This design was run with a modified .lib file in place of the original IHP SG13G2 PDK's. Gate delays, capacitances and power were changed (see the excerpt below), so these are not the results of the original IHP SG13G2. The PDK's .lef, .gds and wire RC files are unchanged.

==> config.mk <==
export PLATFORM = ihp-sg13g2
export DESIGN_NAME = dmem_arbiter
export DESIGN_NICKNAME = d
export VERILOG_FILES = /design/src/rtl/dmem_arbiter.sv
export SDC_FILE = /design/constraint.sdc
export NUM_CORES = 1
export LEC_CHECK = 0
export ABC_AREA = 1
export BUFFER_PORTS_ARGS = -buffer_cell sg13g2_buf_4
export CAP_MARGIN = 0
export CELL_PAD_IN_SITES_DETAIL_PLACEMENT = 0
export CELL_PAD_IN_SITES_GLOBAL_PLACEMENT = 1
export CORE_UTILIZATION = 31
export DETAILED_ROUTE_END_ITERATION = 12
export LIB_FILES = /design/modified/sg13g2_stdcell_typ_1p20V_25C.lib
export PLACE_DENSITY_LB_ADDON = 0.08
export SYNTH_ARGS = -nofsm -noshare
export SYNTH_HDL_FRONTEND = slang
export SYNTH_SLANG_ARGS = --single-unit
==> constraint.sdc <==
create_clock -name clk -period 2.8 [get_ports clk]
set_input_delay 0.28 -clock clk [delete_from_list [all_inputs] [get_ports clk]]
set_output_delay 0.28 -clock clk [all_outputs]
set_load 0.01 [all_outputs]
==> src/rtl/dmem_arbiter.sv <==
// dmem_arbiter: shares the data-memory port between the CPU load/store path
// and a DMA master. The CPU has priority; DMA gets bounded locked bursts and
// pre-empts the CPU after STARVE_LIMIT consecutive refusals.
module dmem_arbiter #(
    parameter int unsigned ADDR_BIT     = 8,
    parameter int unsigned MAX_BURST    = 16,
    parameter int unsigned STARVE_LIMIT = 4
) (
    input  logic                clk,
    input  logic                reset,
    input  logic                cpu_req,
    input  logic                cpu_we,
    input  logic [31:0]         cpu_addr,
    input  logic [31:0]         cpu_wdata,
    output logic [31:0]         cpu_rdata,
    output logic                cpu_stall,
    input  logic                dma_req,
    input  logic                dma_we,
    input  logic [ADDR_BIT-1:0] dma_addr,
    input  logic [31:0]         dma_wdata,
    input  logic                dma_last,
    output logic                dma_gnt,
    output logic                dma_rvalid,
    output logic [31:0]         dma_rdata,
    output logic                mem_we,
    output logic [ADDR_BIT-1:0] mem_addr,
    output logic [31:0]         mem_wdata,
    input  logic [31:0]         mem_rdata,
    output logic                busy
);

    localparam int unsigned BW = $clog2(MAX_BURST + 1);
    localparam int unsigned SW = $clog2(STARVE_LIMIT + 1);

    typedef enum logic [0:0] {
        S_CPU = 1'b0,
        S_DMA = 1'b1
    } state_t;

    state_t          state;
    logic [BW-1:0]   beat_cnt;
    logic [SW-1:0]   starve_cnt;
    logic            dma_serve_c;
    logic            cpu_serve_c;
    logic            burst_end_c;
    logic            unused_addr_bits;

    // Byte-offset and upper address bits are decoded upstream.
    assign unused_addr_bits = ^{cpu_addr[31:ADDR_BIT+2], cpu_addr[1:0]};

    assign busy = (state == S_DMA);

    // Decide who owns the port this cycle; nobody while reset is held.
    always_comb begin
        dma_serve_c = 1'b0;
        cpu_serve_c = 1'b0;
        if (reset) begin
            if (state == S_CPU) begin
                dma_serve_c = dma_req && (!cpu_req || (starve_cnt == SW'(STARVE_LIMIT)));
            end else begin
                dma_serve_c = dma_req;
            end
            cpu_serve_c = cpu_req && !dma_serve_c;
        end
    end

    // Steer the memory port and the requester handshakes from the owner.
    always_comb begin
        mem_we    = 1'b0;
        mem_addr  = '0;
        mem_wdata = '0;
        cpu_rdata = '0;
        cpu_stall = 1'b0;
        dma_gnt   = 1'b0;
        if (dma_serve_c) begin
            mem_we    = dma_we;
            mem_addr  = dma_addr;
            mem_wdata = dma_wdata;
            dma_gnt   = 1'b1;
            cpu_stall = cpu_req;
        end else if (cpu_serve_c) begin
            mem_we    = cpu_we;
            mem_addr  = cpu_addr[ADDR_BIT+1:2];
            mem_wdata = cpu_wdata;
            cpu_rdata = mem_rdata;
        end
    end

    // A granted beat in S_DMA closes the burst on dma_last or the beat cap.
    assign burst_end_c = dma_last || ((beat_cnt + BW'(1)) == BW'(MAX_BURST));

    // Burst state, beat/starvation counters and registered DMA read data.
    always_ff @(posedge clk) begin
        if (!reset) begin
            state      <= S_CPU;
            beat_cnt   <= '0;
            starve_cnt <= '0;
            dma_rvalid <= 1'b0;
            dma_rdata  <= '0;
        end else begin
            dma_rvalid <= dma_serve_c && !dma_we;
            if (dma_serve_c && !dma_we) begin
                dma_rdata <= mem_rdata;
            end

            if (!dma_req || dma_serve_c) begin
                starve_cnt <= '0;
            end else if ((state == S_CPU) && (starve_cnt != SW'(STARVE_LIMIT))) begin
                starve_cnt <= starve_cnt + SW'(1);
            end

            case (state)
                S_CPU: begin
                    if (dma_serve_c && !dma_last && (MAX_BURST > 1)) begin
                        state    <= S_DMA;
                        beat_cnt <= BW'(1);
                    end
                end
                S_DMA: begin
                    if (!dma_req || burst_end_c) begin
                        state    <= S_CPU;
                        beat_cnt <= '0;
                    end else begin
                        beat_cnt <= beat_cnt + BW'(1);
                    end
                end
                default: begin
                    state    <= S_CPU;
                    beat_cnt <= '0;
                end
            endcase
        end
    end

endmodule

==> ihp-sg13g2_excerpts/config.mk <==
# Some lines of ihp-sg13g2/config.mk
# The design's config.mk overrides what is set with ?=.
export DONT_USE_CELLS += \
sg13g2_lgcp_1 \
sg13g2_sighold \
sg13g2_slgcp_1 \
sg13g2_dfrbp_2
export MIN_ROUTING_LAYER    ?= Metal2
export MAX_ROUTING_LAYER    ?= Metal5
==> ihp-sg13g2_excerpts/tech.lef <==
# Some lines of ihp-sg13g2/lef/sg13g2_tech.lef
LAYER Metal2
  TYPE ROUTING ;
  DIRECTION VERTICAL ;
  PITCH 0.48 ;
  WIDTH 0.20 ;
END Metal2
LAYER Metal3
  TYPE ROUTING ;
  DIRECTION HORIZONTAL ;
  PITCH 0.42 ;
  WIDTH 0.20 ;
END Metal3
LAYER Metal4
  TYPE ROUTING ;
  DIRECTION VERTICAL ;
  PITCH 0.48 ;
  WIDTH 0.20 ;
END Metal4
LAYER Metal5
  TYPE ROUTING ;
  DIRECTION HORIZONTAL ;
  PITCH 0.42 ;
  WIDTH 0.20 ;
END Metal5
# Some lines of ihp-sg13g2/lef/sg13g2_stdcell.lef
SITE CoreSite
  CLASS CORE ;
  SIZE 0.48 BY 3.78 ;
END CoreSite
==> ihp-sg13g2_excerpts/setRC.tcl <==
# Some lines of ihp-sg13g2/setRC.tcl
# kohm/um and pF/um, for estimates until the routed wires are extracted.
set_layer_rc -layer Metal2 -resistance 2.53519E-03 -capacitance 1.69121E-04
set_layer_rc -layer Metal3 -resistance 1.54329E-03 -capacitance 1.82832E-04
set_layer_rc -layer Metal4 -resistance 6.31424E-04 -capacitance 1.66454E-04
set_layer_rc -layer Metal5 -resistance 6.84051E-04 -capacitance 8.57431E-05
set_wire_rc -signal -resistance 2.07259E-03 -capacitance 1.73072E-04
set_wire_rc -clock -resistance 2.48603E-03 -capacitance 1.44812E-04
==> ihp-sg13g2_excerpts/modified/cells.lib <==
/* Modified .lib (not the original IHP SG13G2 values) */
/* Excerpt of the modified library that the flow read. Cells: for some kinds of gate, the type with
   the most total area after synthesis (run 1). It also covers part of the worst setup path after
   synthesis (run 1). Delay tables are given for some arcs of that path, cut to the rows and columns
   near its slews and loads. Where several tables fit an arc's edges, the slowest sets its delay;
   tables that set no delay on this path are left out. Further tables are examples, with their first
   few index points only. Other cells, attributes and tables are omitted. */
/* /design/modified/sg13g2_stdcell_typ_1p20V_25C.lib (modified) */
library (sg13g2_stdcell_typ_1p20V_25C) {
  delay_model : table_lookup;
  capacitive_load_unit (1,pf);
  leakage_power_unit : "1pW";
  time_unit : "1ns";
  voltage_unit : "1V";
  nom_voltage : 1.2;
  power_lut_template (POWER_7x7ds1) {
    variable_1 : input_transition_time;
    variable_2 : total_output_net_capacitance;
  }
  lu_table_template (TIMING_DELAY_7x7ds1) {
    variable_1 : input_net_transition;
    variable_2 : total_output_net_capacitance;
  }
  power_lut_template (passive_POWER_7x1ds1) {
    variable_1 : input_transition_time;
  }
  cell (sg13g2_buf_1) {
    area : 7.2576;
    cell_leakage_power : 97.079;
    pin (X) {
      direction : "output";
      function : "A";
      max_capacitance : 0.3;
    }
    pin (A) {
      direction : "input";
      capacitance : 0.00348562;
      rise_capacitance : 0.0035308;
      fall_capacitance : 0.00344044;
    }
  }
  cell (sg13g2_buf_8) {
    area : 23.5872;
    pin (X) {
      direction : "output";
      function : "A";
      max_capacitance : 2.4;
      timing () {
        related_pin : "A";
        timing_sense : positive_unate;
        timing_type : combinational;
        cell_rise (TIMING_DELAY_7x7ds1) {
          index_1 ("0.0186, 0.0966");
          index_2 ("0.001, 0.1872, 0.312");
          values ( \
            "0.049166, 0.113266, 0.151869", \
            "0.0824371, 0.147572, 0.186043" \
          );
        }
      }
    }
    pin (A) {
      direction : "input";
      capacitance : 0.0131913;
      rise_capacitance : 0.0134116;
      fall_capacitance : 0.012971;
    }
  }
  cell (sg13g2_dfrbpq_1) {
    area : 48.9888;
    cell_leakage_power : 668.776;
    pin (Q) {
      direction : "output";
      function : "IQ";
      max_capacitance : 0.3;
      timing () {
        related_pin : "CLK";
        timing_sense : non_unate;
        timing_type : rising_edge;
        cell_rise (TIMING_DELAY_7x7ds1) {
          index_1 ("0.0186, 0.0966");
          index_2 ("0.039, 0.0648");
          values ( \
            "0.370821, 0.471439", \
            "0.424388, 0.524504" \
          );
        }
      }
    }
    pin (CLK) {
      direction : "input";
      capacitance : 0.00357289;
      rise_capacitance : 0.00383046;
      fall_capacitance : 0.00327238;
      internal_power () {
        rise_power (passive_POWER_7x1ds1) {
          index_1 ("0.0186, 0.0966, 0.174");
          values ( \
            "0.0101631, 0.00980766, 0.00983195" \
          );
        }
      }
    }
    pin (D) {
      direction : "input";
      capacitance : 0.00183131;
      rise_capacitance : 0.00181829;
      fall_capacitance : 0.00184434;
    }
    pin (RESET_B) {
      direction : "input";
      capacitance : 0.00656179;
      rise_capacitance : 0.0065746;
      fall_capacitance : 0.00655111;
    }
    ff (IQ,IQN) {
      clear : "RESET_B'";
      clocked_on : "CLK";
      next_state : "D";
    }
  }
  cell (sg13g2_inv_1) {
    area : 5.4432;
    cell_leakage_power : 94.5048;
    pin (Y) {
      direction : "output";
      function : "!(A)";
      max_capacitance : 0.3;
      internal_power () {
        related_pin : "A";
        rise_power (POWER_7x7ds1) {
          index_1 ("0.0186, 0.0966, 0.174");
          index_2 ("0.001, 0.0234");
          values ( \
            "0.00162466, 0.00208921", \
            "0.00162417, 0.00183061", \
            "0.0018205, 0.00177101" \
          );
        }
      }
    }
    pin (A) {
      direction : "input";
      capacitance : 0.00418648;
      rise_capacitance : 0.00426203;
      fall_capacitance : 0.00411094;
    }
  }
  cell (sg13g2_inv_4) {
    area : 10.8864;
    pin (Y) {
      direction : "output";
      function : "!(A)";
      max_capacitance : 1.2;
      timing () {
        related_pin : "A";
        timing_sense : negative_unate;
        timing_type : combinational;
        cell_rise (TIMING_DELAY_7x7ds1) {
          index_1 ("0.0186, 0.0966");
          index_2 ("0.001, 0.0936, 0.156");
          values ( \
            "0.0158745, 0.0801891, 0.121425", \
            "0.0295127, 0.120483, 0.163315" \
          );
        }
      }
    }
    pin (A) {
      direction : "input";
      capacitance : 0.0163828;
      rise_capacitance : 0.0166766;
      fall_capacitance : 0.0160889;
    }
  }
  cell (sg13g2_nand2_1) {
    area : 7.2576;
    cell_leakage_power : 110.494;
    pin (Y) {
      direction : "output";
      function : "!(A*B)";
      max_capacitance : 0.3;
      timing () {
        related_pin : "A";
        timing_sense : negative_unate;
        timing_type : combinational;
        cell_fall (TIMING_DELAY_7x7ds1) {
          index_1 ("0.0186, 0.0966");
          index_2 ("0.001, 0.0234");
          values ( \
            "0.0235165, 0.0968308", \
            "0.0412863, 0.129167" \
          );
        }
      }
      internal_power () {
        related_pin : "B";
        rise_power (POWER_7x7ds1) {
          index_1 ("0.0186, 0.0966");
          index_2 ("0.001, 0.0234");
          values ( \
            "0.00241687, 0.00259967", \
            "0.00222786, 0.00243101" \
          );
        }
      }
    }
    pin (A) {
      direction : "input";
      capacitance : 0.00398258;
      rise_capacitance : 0.00404014;
      fall_capacitance : 0.00392502;
    }
    pin (B) {
      direction : "input";
      capacitance : 0.00410981;
      rise_capacitance : 0.00427252;
      fall_capacitance : 0.00394708;
    }
  }
  cell (sg13g2_nand2_2) {
    area : 10.8864;
    pin (Y) {
      direction : "output";
      function : "!(A*B)";
      max_capacitance : 0.6;
      timing () {
        related_pin : "A";
        timing_sense : negative_unate;
        timing_type : combinational;
        cell_fall (TIMING_DELAY_7x7ds1) {
          index_1 ("0.0186, 0.0966");
          index_2 ("0.001, 0.0468");
          values ( \
            "0.021652, 0.10022", \
            "0.0379581, 0.13251" \
          );
        }
      }
    }
    pin (A) {
      direction : "input";
      capacitance : 0.00771644;
      rise_capacitance : 0.00784422;
      fall_capacitance : 0.00758866;
    }
    pin (B) {
      direction : "input";
      capacitance : 0.00788412;
      rise_capacitance : 0.00821419;
      fall_capacitance : 0.00755405;
    }
  }
  cell (sg13g2_nor2_1) {
    area : 7.2576;
    cell_leakage_power : 94.5328;
    pin (Y) {
      direction : "output";
      function : "!(A+B)";
      max_capacitance : 0.3;
      timing () {
        related_pin : "A";
        timing_sense : negative_unate;
        timing_type : combinational;
        cell_rise (TIMING_DELAY_7x7ds1) {
          index_1 ("0.0186, 0.0966, 0.174");
          index_2 ("0.001, 0.0234, 0.039");
          values ( \
            "0.060405, 0.249, 0.378282", \
            "0.0944793, 0.293818, 0.423534", \
            "0.112994, 0.332922, 0.464293" \
          );
        }
      }
    }
    pin (A) {
      direction : "input";
      capacitance : 0.0040441;
      rise_capacitance : 0.0040062;
      fall_capacitance : 0.00408201;
    }
    pin (B) {
      direction : "input";
      capacitance : 0.00388235;
      rise_capacitance : 0.00398038;
      fall_capacitance : 0.0037843;
    }
  }
  cell (sg13g2_o21ai_1) {
    area : 9.072;
    cell_leakage_power : 198.825;
    pin (Y) {
      direction : "output";
      function : "!((A1+A2)*B1)";
      max_capacitance : 0.3;
      timing () {
        related_pin : "B1";
        timing_sense : negative_unate;
        timing_type : combinational;
        when : "(!A1 * A2)";
        cell_rise (TIMING_DELAY_7x7ds1) {
          index_1 ("0.0186, 0.0966");
          index_2 ("0.001, 0.0234");
          values ( \
            "0.0272598, 0.108018", \
            "0.0519917, 0.153146" \
          );
        }
      }
    }
    pin (A1) {
      direction : "input";
      capacitance : 0.003911;
      rise_capacitance : 0.00401845;
      fall_capacitance : 0.00380355;
    }
    pin (A2) {
      direction : "input";
      capacitance : 0.0038751;
      rise_capacitance : 0.00409195;
      fall_capacitance : 0.00365825;
    }
    pin (B1) {
      direction : "input";
      capacitance : 0.00372317;
      rise_capacitance : 0.00382756;
      fall_capacitance : 0.00361878;
    }
  }
  cell (sg13g2_tiehi) {
    area : 7.2576;
    cell_leakage_power : 89.4218;
    pin (L_HI) {
      direction : "output";
      function : "1";
    }
  }
  cell (sg13g2_xor2_1) {
    area : 14.5152;
    cell_leakage_power : 173.728;
    pin (X) {
      direction : "output";
      function : "(A^B)";
      max_capacitance : 0.3;
      timing () {
        related_pin : "A";
        timing_sense : non_unate;
        timing_type : combinational;
        cell_rise (TIMING_DELAY_7x7ds1) {
          index_1 ("0.0186, 0.0966, 0.174");
          index_2 ("0.001, 0.0234");
          values ( \
            "0.0587262, 0.190667", \
            "0.0873396, 0.223767", \
            "0.10485, 0.25163" \
          );
        }
      }
    }
    pin (A) {
      direction : "input";
      capacitance : 0.00844555;
      rise_capacitance : 0.00854607;
      fall_capacitance : 0.00834501;
    }
    pin (B) {
      direction : "input";
      capacitance : 0.00754935;
      rise_capacitance : 0.00766865;
      fall_capacitance : 0.00743004;
    }
  }
}
# results with the modified .lib
After elaboration in Yosys (flattened, before gate mapping)
Index checks and enable logic that the tools add are counted.
{ "word_totals": {"register_bits": 42, "in_bits": 143, "out_inout_bits": 109, "wordCells": 48} }
{ "classes": {"add_sub_neg": 2, "eq_ne": 4, "muxes": 20, "bitwise_logic": 2, "n_reduce_logical": 15} }
{ "op_table": {"columns": ["op", "count"], "rows": [
  ["$mux 32", 4],
  ["$mux 8", 2],
  ["$mux 1", 10],
  ["$mux 5", 2],
  ["$pmux 5 s2", 1],
  ["$add 5x1->5 const B", 1],
  ["$eq 5x5->1 const B", 1],
  ["$logic_and 1x1->1", 5],
  ["$logic_not 1->1", 5],
  ["$logic_or 1x1->1", 4],
  ["$add 3x1->3 const B", 1],
  ["$eq 3x3->1 const B", 1],
  ["$ne 3x3->1 const B", 1],
  ["$ne 2x1->1 const B", 1],
  ["$not 1->1", 2],
  ["$pmux 1 s2", 1],
  ["$reduce_or 2->1", 1]
]} }

Logic depth before layout (Yosys ltp)
Gate-level depths: netlist (run 1).
{ "depth": {"depth_word": 10, "mapped_depth": 10, "ltp_nobuf": 9} }

Worst setup path after synthesis (run 1)
OpenSTA, ideal clock, no wires.
{ "synth_path": {"kind": "register -> output", "start": "register state (netlist: busy)", "end": "output port mem_wdata[22]", "arrival_time_ns": 0.938, "setup_slack_ns": 1.582, "stages_incl_launch_ff": 9, "path_buffers": 2, "path_cell_list": "dfrbpq_1 -> inv_4 -> nand3_1 -> nand2_2 -> inv_4 -> buf_8 -> buf_2 -> nand2_1 -> o21ai_1"} }
{ "synth_between": {"elab_chain_cells": 7, "elab_cells_between_ends": 8} }
{ "synth_rtl": {"columns": ["element", "line", "rtl"], "rows": [
  ["start, declared", "40", "state_t state;"],
  ["start signal, assigned", "95", "state <= S_CPU;"],
  ["start signal, assigned", "115", "state <= S_DMA;"],
  ["start signal, assigned", "121", "state <= S_CPU;"],
  ["$mux 1 (*)", "58", "if (state == S_CPU) begin"],
  ["$mux 1 (*)", "57", "if (reset) begin"],
  ["$logic_not 1->1", "63", "cpu_serve_c = cpu_req && !dma_serve_c;"],
  ["$logic_and 1x1->1", "63", null],
  ["$mux 1", "57", null],
  ["$mux 32", "81", "end else if (cpu_serve_c) begin"],
  ["$mux 32 (*)", "75", "if (dma_serve_c) begin"],
  ["end, declared", "27", "output logic [31:0] mem_wdata,"]
]} }
Mark *: on every way between the ends. The rest lies on a longest branch, timed or not. The select of a mux whose other input is x is not followed.

Worst setup path in the final report (run 1)
{ "layout_path": {"start": "register state (netlist: busy)", "end": "output port mem_addr[1]"} }
{ "layout_between": {"elab_chain_cells": 7, "elab_cells_between_ends": 8} }
{ "layout_rtl": {"columns": ["element", "line", "rtl"], "rows": [
  ["$mux 1 (*)", "58", null],
  ["$mux 1 (*)", "57", null],
  ["$logic_not 1->1", "63", null],
  ["$logic_and 1x1->1", "63", null],
  ["$mux 1", "57", null],
  ["$mux 8", "81", null],
  ["$mux 8 (*)", "75", null],
  ["end, declared", "26", "output logic [ADDR_BIT-1:0] mem_addr,"]
]} }
Marks and branches as above.

Use of the excerpt's cells after synthesis (run 1)
{ "synth_cell_usage": {"columns": ["cell", "count", "area_um2"], "rows": [
  ["dfrbpq_1", 42, 2057.5],
  ["nand2_1", 95, 689.5],
  ["inv_1", 125, 680.4],
  ["o21ai_1", 42, 381.0],
  ["buf_1", 11, 79.8],
  ["xor2_1", 2, 29.0],
  ["buf_8", 1, 23.6],
  ["inv_4", 2, 21.8],
  ["nand2_2", 2, 21.8],
  ["nor2_1", 1, 7.3],
  ["tiehi", 1, 7.3],
  ["types not in the excerpt (7)", 134, 1359.0],
  ["total", 458, 5357.9]
]} }

Worst setup path after synthesis (run 1), arc by arc
OpenSTA, ideal clock, no wires.
{ "synth_launch": {"kind": "register -> output", "launch_clock_arrival_ns": 0.0000} }
{ "synth_path_arcs": {"columns": ["cell", "arc", "edge_in_out", "in_slew_ns", "load_pF", "arc_delay_ns", "t_out_ns"], "rows": [
  ["dfrbpq_1", "CLK to Q", "rise to rise", 0.0000, 0.0393, 0.3591, 0.3591],
  ["inv_4", "A to Y", "rise to fall", 0.2333, 0.0356, 0.0867, 0.4458],
  ["nand3_1", "B to Y", "fall to rise", 0.0643, 0.0161, 0.0740, 0.5198],
  ["nand2_2", "A to Y", "rise to fall", 0.0684, 0.0198, 0.0684, 0.5882],
  ["inv_4", "A to Y", "fall to rise", 0.0597, 0.0254, 0.0437, 0.6319],
  ["buf_8", "A to X", "rise to rise", 0.0380, 0.0451, 0.0727, 0.7046],
  ["buf_2", "A to X", "rise to rise", 0.0321, 0.0464, 0.1163, 0.8209],
  ["nand2_1", "A to Y", "rise to fall", 0.0909, 0.0036, 0.0502, 0.8710],
  ["o21ai_1", "B1 to Y", "fall to rise", 0.0362, 0.0100, 0.0671, 0.9382]
]} }
{ "synth_path_end": {"arrival_time_ns": 0.9382, "t_required_ns": 2.5200, "setup_slack_ns": 1.5818} }

# results with the modified .lib
==> impl_metrics.yaml, run 1 <==
status:
  status: "complete, no violations"
clock_network:
  htreeDepth: 3
  cts_tree: "done"
  cts_setup_buffers: 0
  clock_latency_ps: 220
  cts-root-buf: "buf_4"
  numClockSinks: 42
  clk_pin_slew_ps: 50
  hold_buffers: 0
  cts_made_buffers: 9
  cts.repair.resized: 0
  cts_buffer_depth: 2
global_routing:
  grt.total_usage_pct: 8.20
  grt_max_degree: 9
  first_global_vias: 3534
  grt-ovfl-total: 0
  grt_pass1_wl_um: 25500
  antenna_found_initial: 0
floorplanning:
  die_area_mm2: 0.0277
  die-height_um: 166
  ioPinCount: 252
  die_w_um: 166
  num_rows: 34
  tap_cells: 0
  core_area_mm2: 0.0168
  initial_core_util_pct: 31.8
detailed_routing:
  wl_metal3_um: 6390
  routed.top_layer: "Metal4"
  wl_um: 17000
  drc_errors: 0
  first_iter_violations: 115
  routed_via_density: 4.49
  wl_metal4_um: 203
  wl_metal2_um: 10400
  via_count: 3382
  drt-wirelength-per-cell_um: 22.5
  firstDrtPassIters: 4
  ant_nets: 0
place:
  dp_hpwl_um: 14800
  place.gp.congestion: 0.583
  port_buffers: 227
worst_setup_path:
  worst_ep_arrival_time_ps: 1890
  worstPathRequired_ps: 2520
  cp_max_fo: 8
  r2r_setup_slack_ps: 1010
  startpoint_type: "flop"
  reg2regPathDepth: 12
  path_class: "reg -> out"
  reg2reg_to: "dma_rdata[20]$_SDFFE_PN0P_"
  cp-startpoint: "busy$_SDFF_PN0_"
  cp-end-kind: "output port"
  r2r-start: "busy$_SDFF_PN0_"
min_path:
  hold_depth: 3
  holdPathEnd: "beat_cnt[3]$_SDFFE_PN0P_"
  hold_start: "reset"
  min_path_type: "in -> reg"
pwr:
  power.density_cell_area_mw_per_mm2: 154
  p_leak_nw: 766
  ir_worst_vdd_uv: 3160
run:
  cap_violations: 0
sta:
  hold_slack_ps: 233
  maxSlewViolCount: 0
  drv_fanout: 0
  hold_viol: 0
  relSlewSlack_pct: 89.1
  min_period_ps: 2170
  grt_setup_unrepaired: "false"
  fmax_ghz: 0.461
  setup_violations: 0
  worstMarginPinSlew_ps: 273
  finalCritPeriodShare_pct: 77.5
  finClkSkew_ps: 4.31
  tns_ps: 0
layout:
  final_common_cell: "buf_4"
  drive_above_1_share_pct: 33.1
  nets: 892
  final_cell_mix: "buf_4, inv_1, nand2_1"
  area_growth_syn_to_layout_pct: 70.9
  antenna_cells: 0
  utilization_pct: 54.4
synth:
  syn_inst: 458
  synth_seq_cells: 42
  ys_top_cells_by_area: "dfrbpq_1, nand2_1, inv_1"
  yosys_warnings: 1
  synth_top_area_cell: "dfrbpq_1"
  syn_area_per_cell_um2: 11.7
  yosysSeqAreaShare_pct: 38.4
  synth_top_area_share_pct: 38.4
  synth.distinct_cells: 18
  synth_area_mm2: 0.00536
==> where the power goes <==
part / switching (mW) / internal, mW / total (mW)
Clock: 0.174 / 0.145 / 0.319
Sequential: 0.00818 / 0.765 / 0.774
Combinational: 0.147 / 0.175 / 0.321
==> critical path: stages, from the launching register on <==
cell	delay, ps
dfrbpq_1	420
inv_4	60
buf_1	140
nand3_1	100
nand2_2	90
inv_4	40
buf_1	160
buf_1	200
buf_1	200
nand2_1	70
o21ai_1	70
buf_4	120
==> worst max path at each step <==
stage,slack [ps],to,cells after the start
final,630,mem_addr[1],11
after floorplan,1580,mem_wdata[22],8
after global routing,430,mem_wdata[0],11
after CTS,600,mem_addr[1],11
after global placement,910,mem_addr[6],12
after detailed placement,860,mem_addr[1],12
==> stage by stage <==
stage | instances | cell area [um2] | setup slack [ps] | power (mW)
final | 753 | 9160 | 630 | 1.41
after global routing | 753 | 9160 | 428 | 1.48
after CTS | 753 | 9160 | 603 | 1.43
after detailed placement | 738 | 8970 | 858 | 1.11
after global placement | 738 | 8970 | 910 | 1.10
after floorplan | 499 | 5660 | 1580 | 0.910
==> cells in the mapped netlist, drive strengths merged <==
library cell	instances
inv	130
nand2	97
nand3	52
dfrbpq	42
o21ai	42
nand2b	33
nand3b	32
buf	25
xor2	2
nor2	1
tiehi	1
xnor2	1
==> logic make-up (layout without fill, tap and decap cells) <==
group           count (synthesis)  in the layout  synth area share (%)
other cells                     1             42                 0.135
simple gates                  215            215                  35.4
compound gates                 42             42                  7.11
xor+xnor                        3              3                 0.813
buf+inv                       155            409                  18.2
flops                          42             42                  38.4
==> sequential cells by signal, summed over array words and instances (netlist names) <==
register / flops
dma_rdata: 32
beat_cnt: 5
starve_cnt: 3
busy: 1
dma_rvalid: 1
==> layer usage <==
layer / vias to the layer above / global-route usage (%)
Metal2: 1423 / 23.1
Metal3: 17 / 11.2
Metal5: - / 0
Metal1: 1942 / -
Metal4: 0 / 0
==> cell type report <==
class | instances | area, um2
tie cells | 42 | 305
fillers | 1036 | 7690
clock buffers | 15 | 185
multi-input cells | 260 | 2320
repair buffers | 264 | 3560
inverters | 130 | 724
flip-flops and latches | 42 | 2060
(Power assumes the default switching activity.)
==> run 2, diff against run 1 <==
Settings changed: CORE_UTILIZATION 31 to 29.
Clock period 2.8 ns to 2 ns, I/O delays scaled along.
# results with the modified .lib
==> run 2 against run 1 <==
  * Clock skew down 1.8 ps
  * Register-to-register slack got worse by 420 ps
  * First-iteration DRC count is 7.8% lower
  * Routed wire length is 2.1% higher
  * Sequential power grew 40%
  * Core utilization fell by 3.1 points
  * Critical path depth down 2
  * Die area rose by 5.4%
  * Via count hardly changed
  * Global-route usage fell by 0.24 points
  * Clock-buffer cell count unchanged
  * Cell area rose by 0.36%
  * Critical endpoint is now mem_wdata[24]
  * Largest cell class unchanged
  * Highest routed layer unchanged
==> impl_metrics.yaml, run 2 (synthesis results as in run 1) <==
global_routing:
  grt-ovfl-total: 0
  grt_pass1_wl_um: 25300
  antenna_found_initial: 0
  first_global_vias: 3515
  grt_max_degree: 9
  grt.total_usage_pct: 7.96
layout:
  final_cell_mix: "buf_4, inv_1, nand2_1"
  drive_above_1_share_pct: 33.2
  antenna_cells: 0
  area_growth_syn_to_layout_pct: 71.5
  top_regs: "dma_rdata (32), beat_cnt (5), starve_cnt (3)"
  final_common_cell: "buf_4"
  largest_reg_flops: 32
  nets: 896
  nFillCells: 1128
  utilization_pct: 51.3
  top_register: "dma_rdata"
worst_setup_path:
  cp-end-kind: "output port"
  worst_ep_arrival_time_ps: 1550
  startpoint_type: "flop"
  max_stage_delay_ps: 410
  crit_buf_inv: 5
  r2r-start: "busy$_SDFF_PN0_"
  path_cells: "inv_4 > nand3_1 > nand2_2 > inv_4 > buf_1 > buf_1 > nand2_1 > o21ai_1 > buf_4"
  critPathTopFamily: "buffers and inverters"
  cp_max_fo: 8
  worstPathRequired_ps: 1800
  crit_slowest_cell: "dfrbpq_1"
  path_class: "reg -> out"
  cp-startpoint: "busy$_SDFF_PN0_"
pwr:
  p_leak_nw: 863
  power.density_cell_area_mw_per_mm2: 217
  power.total_mw: 1.99
  ir_worst_vdd_uv: 8550
clock_network:
  cts_made_buffers: 9
  numClockSinks: 42
  htreeDepth: 3
  cts-root-buf: "buf_4"
  cts.repair.resized: 0
  cts_buffer_depth: 2
  cts_tree: "done"
  clock_latency_ps: 220
  cts_setup_buffers: 0
  hold_buffers: 0
  clk_pin_slew_ps: 50
min_path:
  hold_start: "reset"
  min_path_type: "in -> reg"
sta:
  tns_ps: 0
  maxSlewViolCount: 0
  finalCritPeriodShare_pct: 87.6
  fmax_ghz: 0.571
  drv_fanout: 0
  grt_setup_unrepaired: "false"
  finClkSkew_ps: 2.47
  setup_violations: 0
  relSlewSlack_pct: 89.6
  hold_slack_ps: 146
  hold_viol: 0
  min_period_ps: 1750
  worstMarginPinSlew_ps: 262
detailed_routing:
  firstDrtPassIters: 4
  drc_errors: 0
  ant_nets: 0
  first_iter_violations: 106
  routed_via_density: 4.46
  via_count: 3379
  drt-wirelength-per-cell_um: 22.9
  wl_um: 17300
floorplanning:
  ioPinCount: 252
  core_area_mm2: 0.0179
  num_rows: 35
  initial_core_util_pct: 29.9
  die_area_mm2: 0.0292
  die-height_um: 171
  die_w_um: 171
  tap_cells: 0
status:
  status: "complete, no violations"
place:
  port_buffers: 227
  dp_hpwl_um: 15100
  place.gp.congestion: 0.548
run:
  cap_violations: 0
run 2: final cells by class:
| cell class | count | area, um2 | share of cell area, % |
|---|---|---|---|
| Timing Repair Buffer | 268 | 3600 | 39.1 |
| Clock buffer | 15 | 185 | 2.01 |
| Inverter | 130 | 724 | 7.88 |
| Tie cell | 42 | 305 | 3.32 |
| Multi-Input combinational cell | 260 | 2320 | 25.3 |
| Sequential cell | 42 | 2060 | 22.4 |
run 2: per-layer routing:
metal   GRT usage, %  wire, um
Metal5             0         0
Metal4             0       193
Metal3          10.5      5980
Metal2          22.7     11100
run 2: final timing paths:
kind / end / slack, ps / cells past startpoint
worst max register to register: dma_rdata[16]$_SDFFE_PN0P_ / 590 / 9
worst min register to register: dma_rdata[1]$_SDFFE_PN0P_ / 430 / 3
worst max-delay path: mem_wdata[24] / 250 / 9
worst min-delay path: busy$_SDFF_PN0_ / 150 / 3
run 2: tightest hold or removal path, delay by kind of cell:
family	cells	cell delay (ps)
buffers and inverters	2	90
AND/OR/NAND/NOR	1	30
run 2: report_power, final:
part           internal (mW)  switching (mW)
logic                  0.246           0.207
clock network          0.203           0.251
registers               1.07          0.0115
total                   1.52           0.470
run 2: through the flow:
stage,setup WS [ps],cell area [um2],std cells
4_1_cts,185,9190,757
6_report,248,9190,757
3_3_place_gp,460,9000,742
3_5_place_dp,458,9000,742
2_1_floorplan,862,5660,499
5_1_grt,57.5,9190,757
==> run 3, diff against run 2 <==
Settings changed: REMOVE_ABC_BUFFERS from default to 1.
# results with the modified .lib
==> run 3 against run 2 <==
  * Non-clock buffer count is 2 lower
  * First-iteration DRC count is 24% higher
  * Global-route usage hardly changed
  * Highest routed layer unchanged
  * Setup slack better by 1.9 ps
  * Power is 0.59% lower
  * Core utilization is 0.051 points lower
==> impl_metrics.yaml, run 3 (synthesis results as in run 1) <==
detailed_routing:
  drt-wirelength-per-cell_um: 22.5
  ant_nets: 0
  first_iter_violations: 131
  wl_um: 17000
  drc_errors: 0
  firstDrtPassIters: 4
  via_count: 3299
  routed_via_density: 4.37
global_routing:
  grt_max_degree: 9
  grt_pass1_wl_um: 25800
  grt-ovfl-total: 0
  antenna_found_initial: 0
  grt.total_usage_pct: 7.97
  first_global_vias: 3718
worst_setup_path:
  cp-end-kind: "output port"
  startpoint_type: "flop"
  cp-startpoint: "busy$_SDFF_PN0_"
  path_class: "reg -> out"
  path_cells: "inv_4 > nand2_1 > nand2_1 > nand2_1 > inv_2 > buf_4 > buf_1 > nand2_1 > inv_1 > buf_4"
  worst_ep_arrival_time_ps: 1550
  crit_slowest_cell: "dfrbpq_1"
  r2r-start: "busy$_SDFF_PN0_"
  cpMostUsedCell: "nand2_1"
  worstPathRequired_ps: 1800
  max_stage_delay_ps: 370
  cp_max_fo: 8
layout:
  final_cell_mix: "buf_4, inv_1, nand2_1"
  fin_cells: 755
  drive_above_1_share_pct: 33.2
  antenna_cells: 0
  top_register: "dma_rdata"
  final_common_cell: "buf_4"
  area_growth_syn_to_layout_pct: 71.3
  largest_reg_flops: 32
  design_area_mm2: 0.00918
  top_regs: "dma_rdata (32), beat_cnt (5), starve_cnt (3)"
  nets: 894
floorplanning:
  tap_cells: 0
  die_w_um: 171
  ioPinCount: 252
  die-height_um: 171
  die_area_mm2: 0.0292
  initial_core_util_pct: 29.9
  num_rows: 35
  core_area_mm2: 0.0179
clock_network:
  cts_buffer_depth: 2
  clock_latency_ps: 220
  numClockSinks: 42
  hold_buffers: 0
  cts-root-buf: "buf_4"
  clk_pin_slew_ps: 40
  cts_made_buffers: 9
  htreeDepth: 3
  cts_tree: "done"
  cts.repair.resized: 0
  cts_setup_buffers: 0
run:
  cap_violations: 0
sta:
  drv_fanout: 0
  hold_viol: 0
  worstMarginPinSlew_ps: 257
  min_period_ps: 1750
  grt_setup_unrepaired: "false"
  maxSlewViolCount: 0
  fmax_ghz: 0.571
  fin_ws_ps: 250
  finalCritPeriodShare_pct: 87.5
  tns_ps: 0
  setup_violations: 0
  finClkSkew_ps: 4.16
  relSlewSlack_pct: 89.8
pwr:
  power.density_cell_area_mw_per_mm2: 216
  ir_worst_vdd_uv: 6600
  p_leak_nw: 874
  power.total_mw: 1.98
place:
  place.gp.congestion: 0.623
  dp_cells: 740
  place_area_mm2: 0.00899
  dp_slack_ps: 462
  dp_hpwl_um: 15000
  port_buffers: 227
status:
  status: "complete, no violations"
min_path:
  hold_start: "reset"
  min_path_type: "in -> reg"
run 3: per-layer routing:
layer   vias up  wire length [um]  GRT usage [%]
Metal1     1944                 -              -
Metal2     1340              8150           17.5
Metal3       15              8690           14.6
Metal4        0               107              0
Metal5        -                 0              0
run 3: worst max-delay path: cells and delay by family, from the launching register on:
family	cells	cell delay, ps
AND/OR/NAND/NOR	4	330
buffers and inverters	6	640
flip-flops	1	370
run 3: worst paths after layout:
kind	slack [ps]	cells past startpoint	to
setup reg to reg	570	9	dma_rdata[7]$_SDFFE_PN0P_
hold reg to reg	430	3	dma_rdata[7]$_SDFFE_PN0P_
setup / recovery	250	10	cpu_rdata[5]
hold / removal	160	3	busy$_SDFF_PN0_
run 3: cell type report:
cell class | instances | area, um2
inverters | 130 | 724
tie cells | 42 | 305
repair buffers | 266 | 3590
multi-input cells | 260 | 2320
flip-flops and latches | 42 | 2060
clock buffers | 15 | 185
fillers | 1109 | 8730
run 3: report_power, final:
| group | total, mW | internal [mW] | switching (mW) |
|---|---|---|---|
| clock network | 0.443 | 0.203 | 0.239 |
| logic | 0.453 | 0.246 | 0.207 |
| registers | 1.08 | 1.07 | 0.0113 |
run 3: stage by stage:
stage | hold WS [ps] | utilization [%]
after floorplan | 295 | -
after global placement | 399 | 50.2
after detailed placement | 401 | 50.2
after CTS | 158 | 51.3
after global routing | 151 | 51.3
final | 165 | 51.3
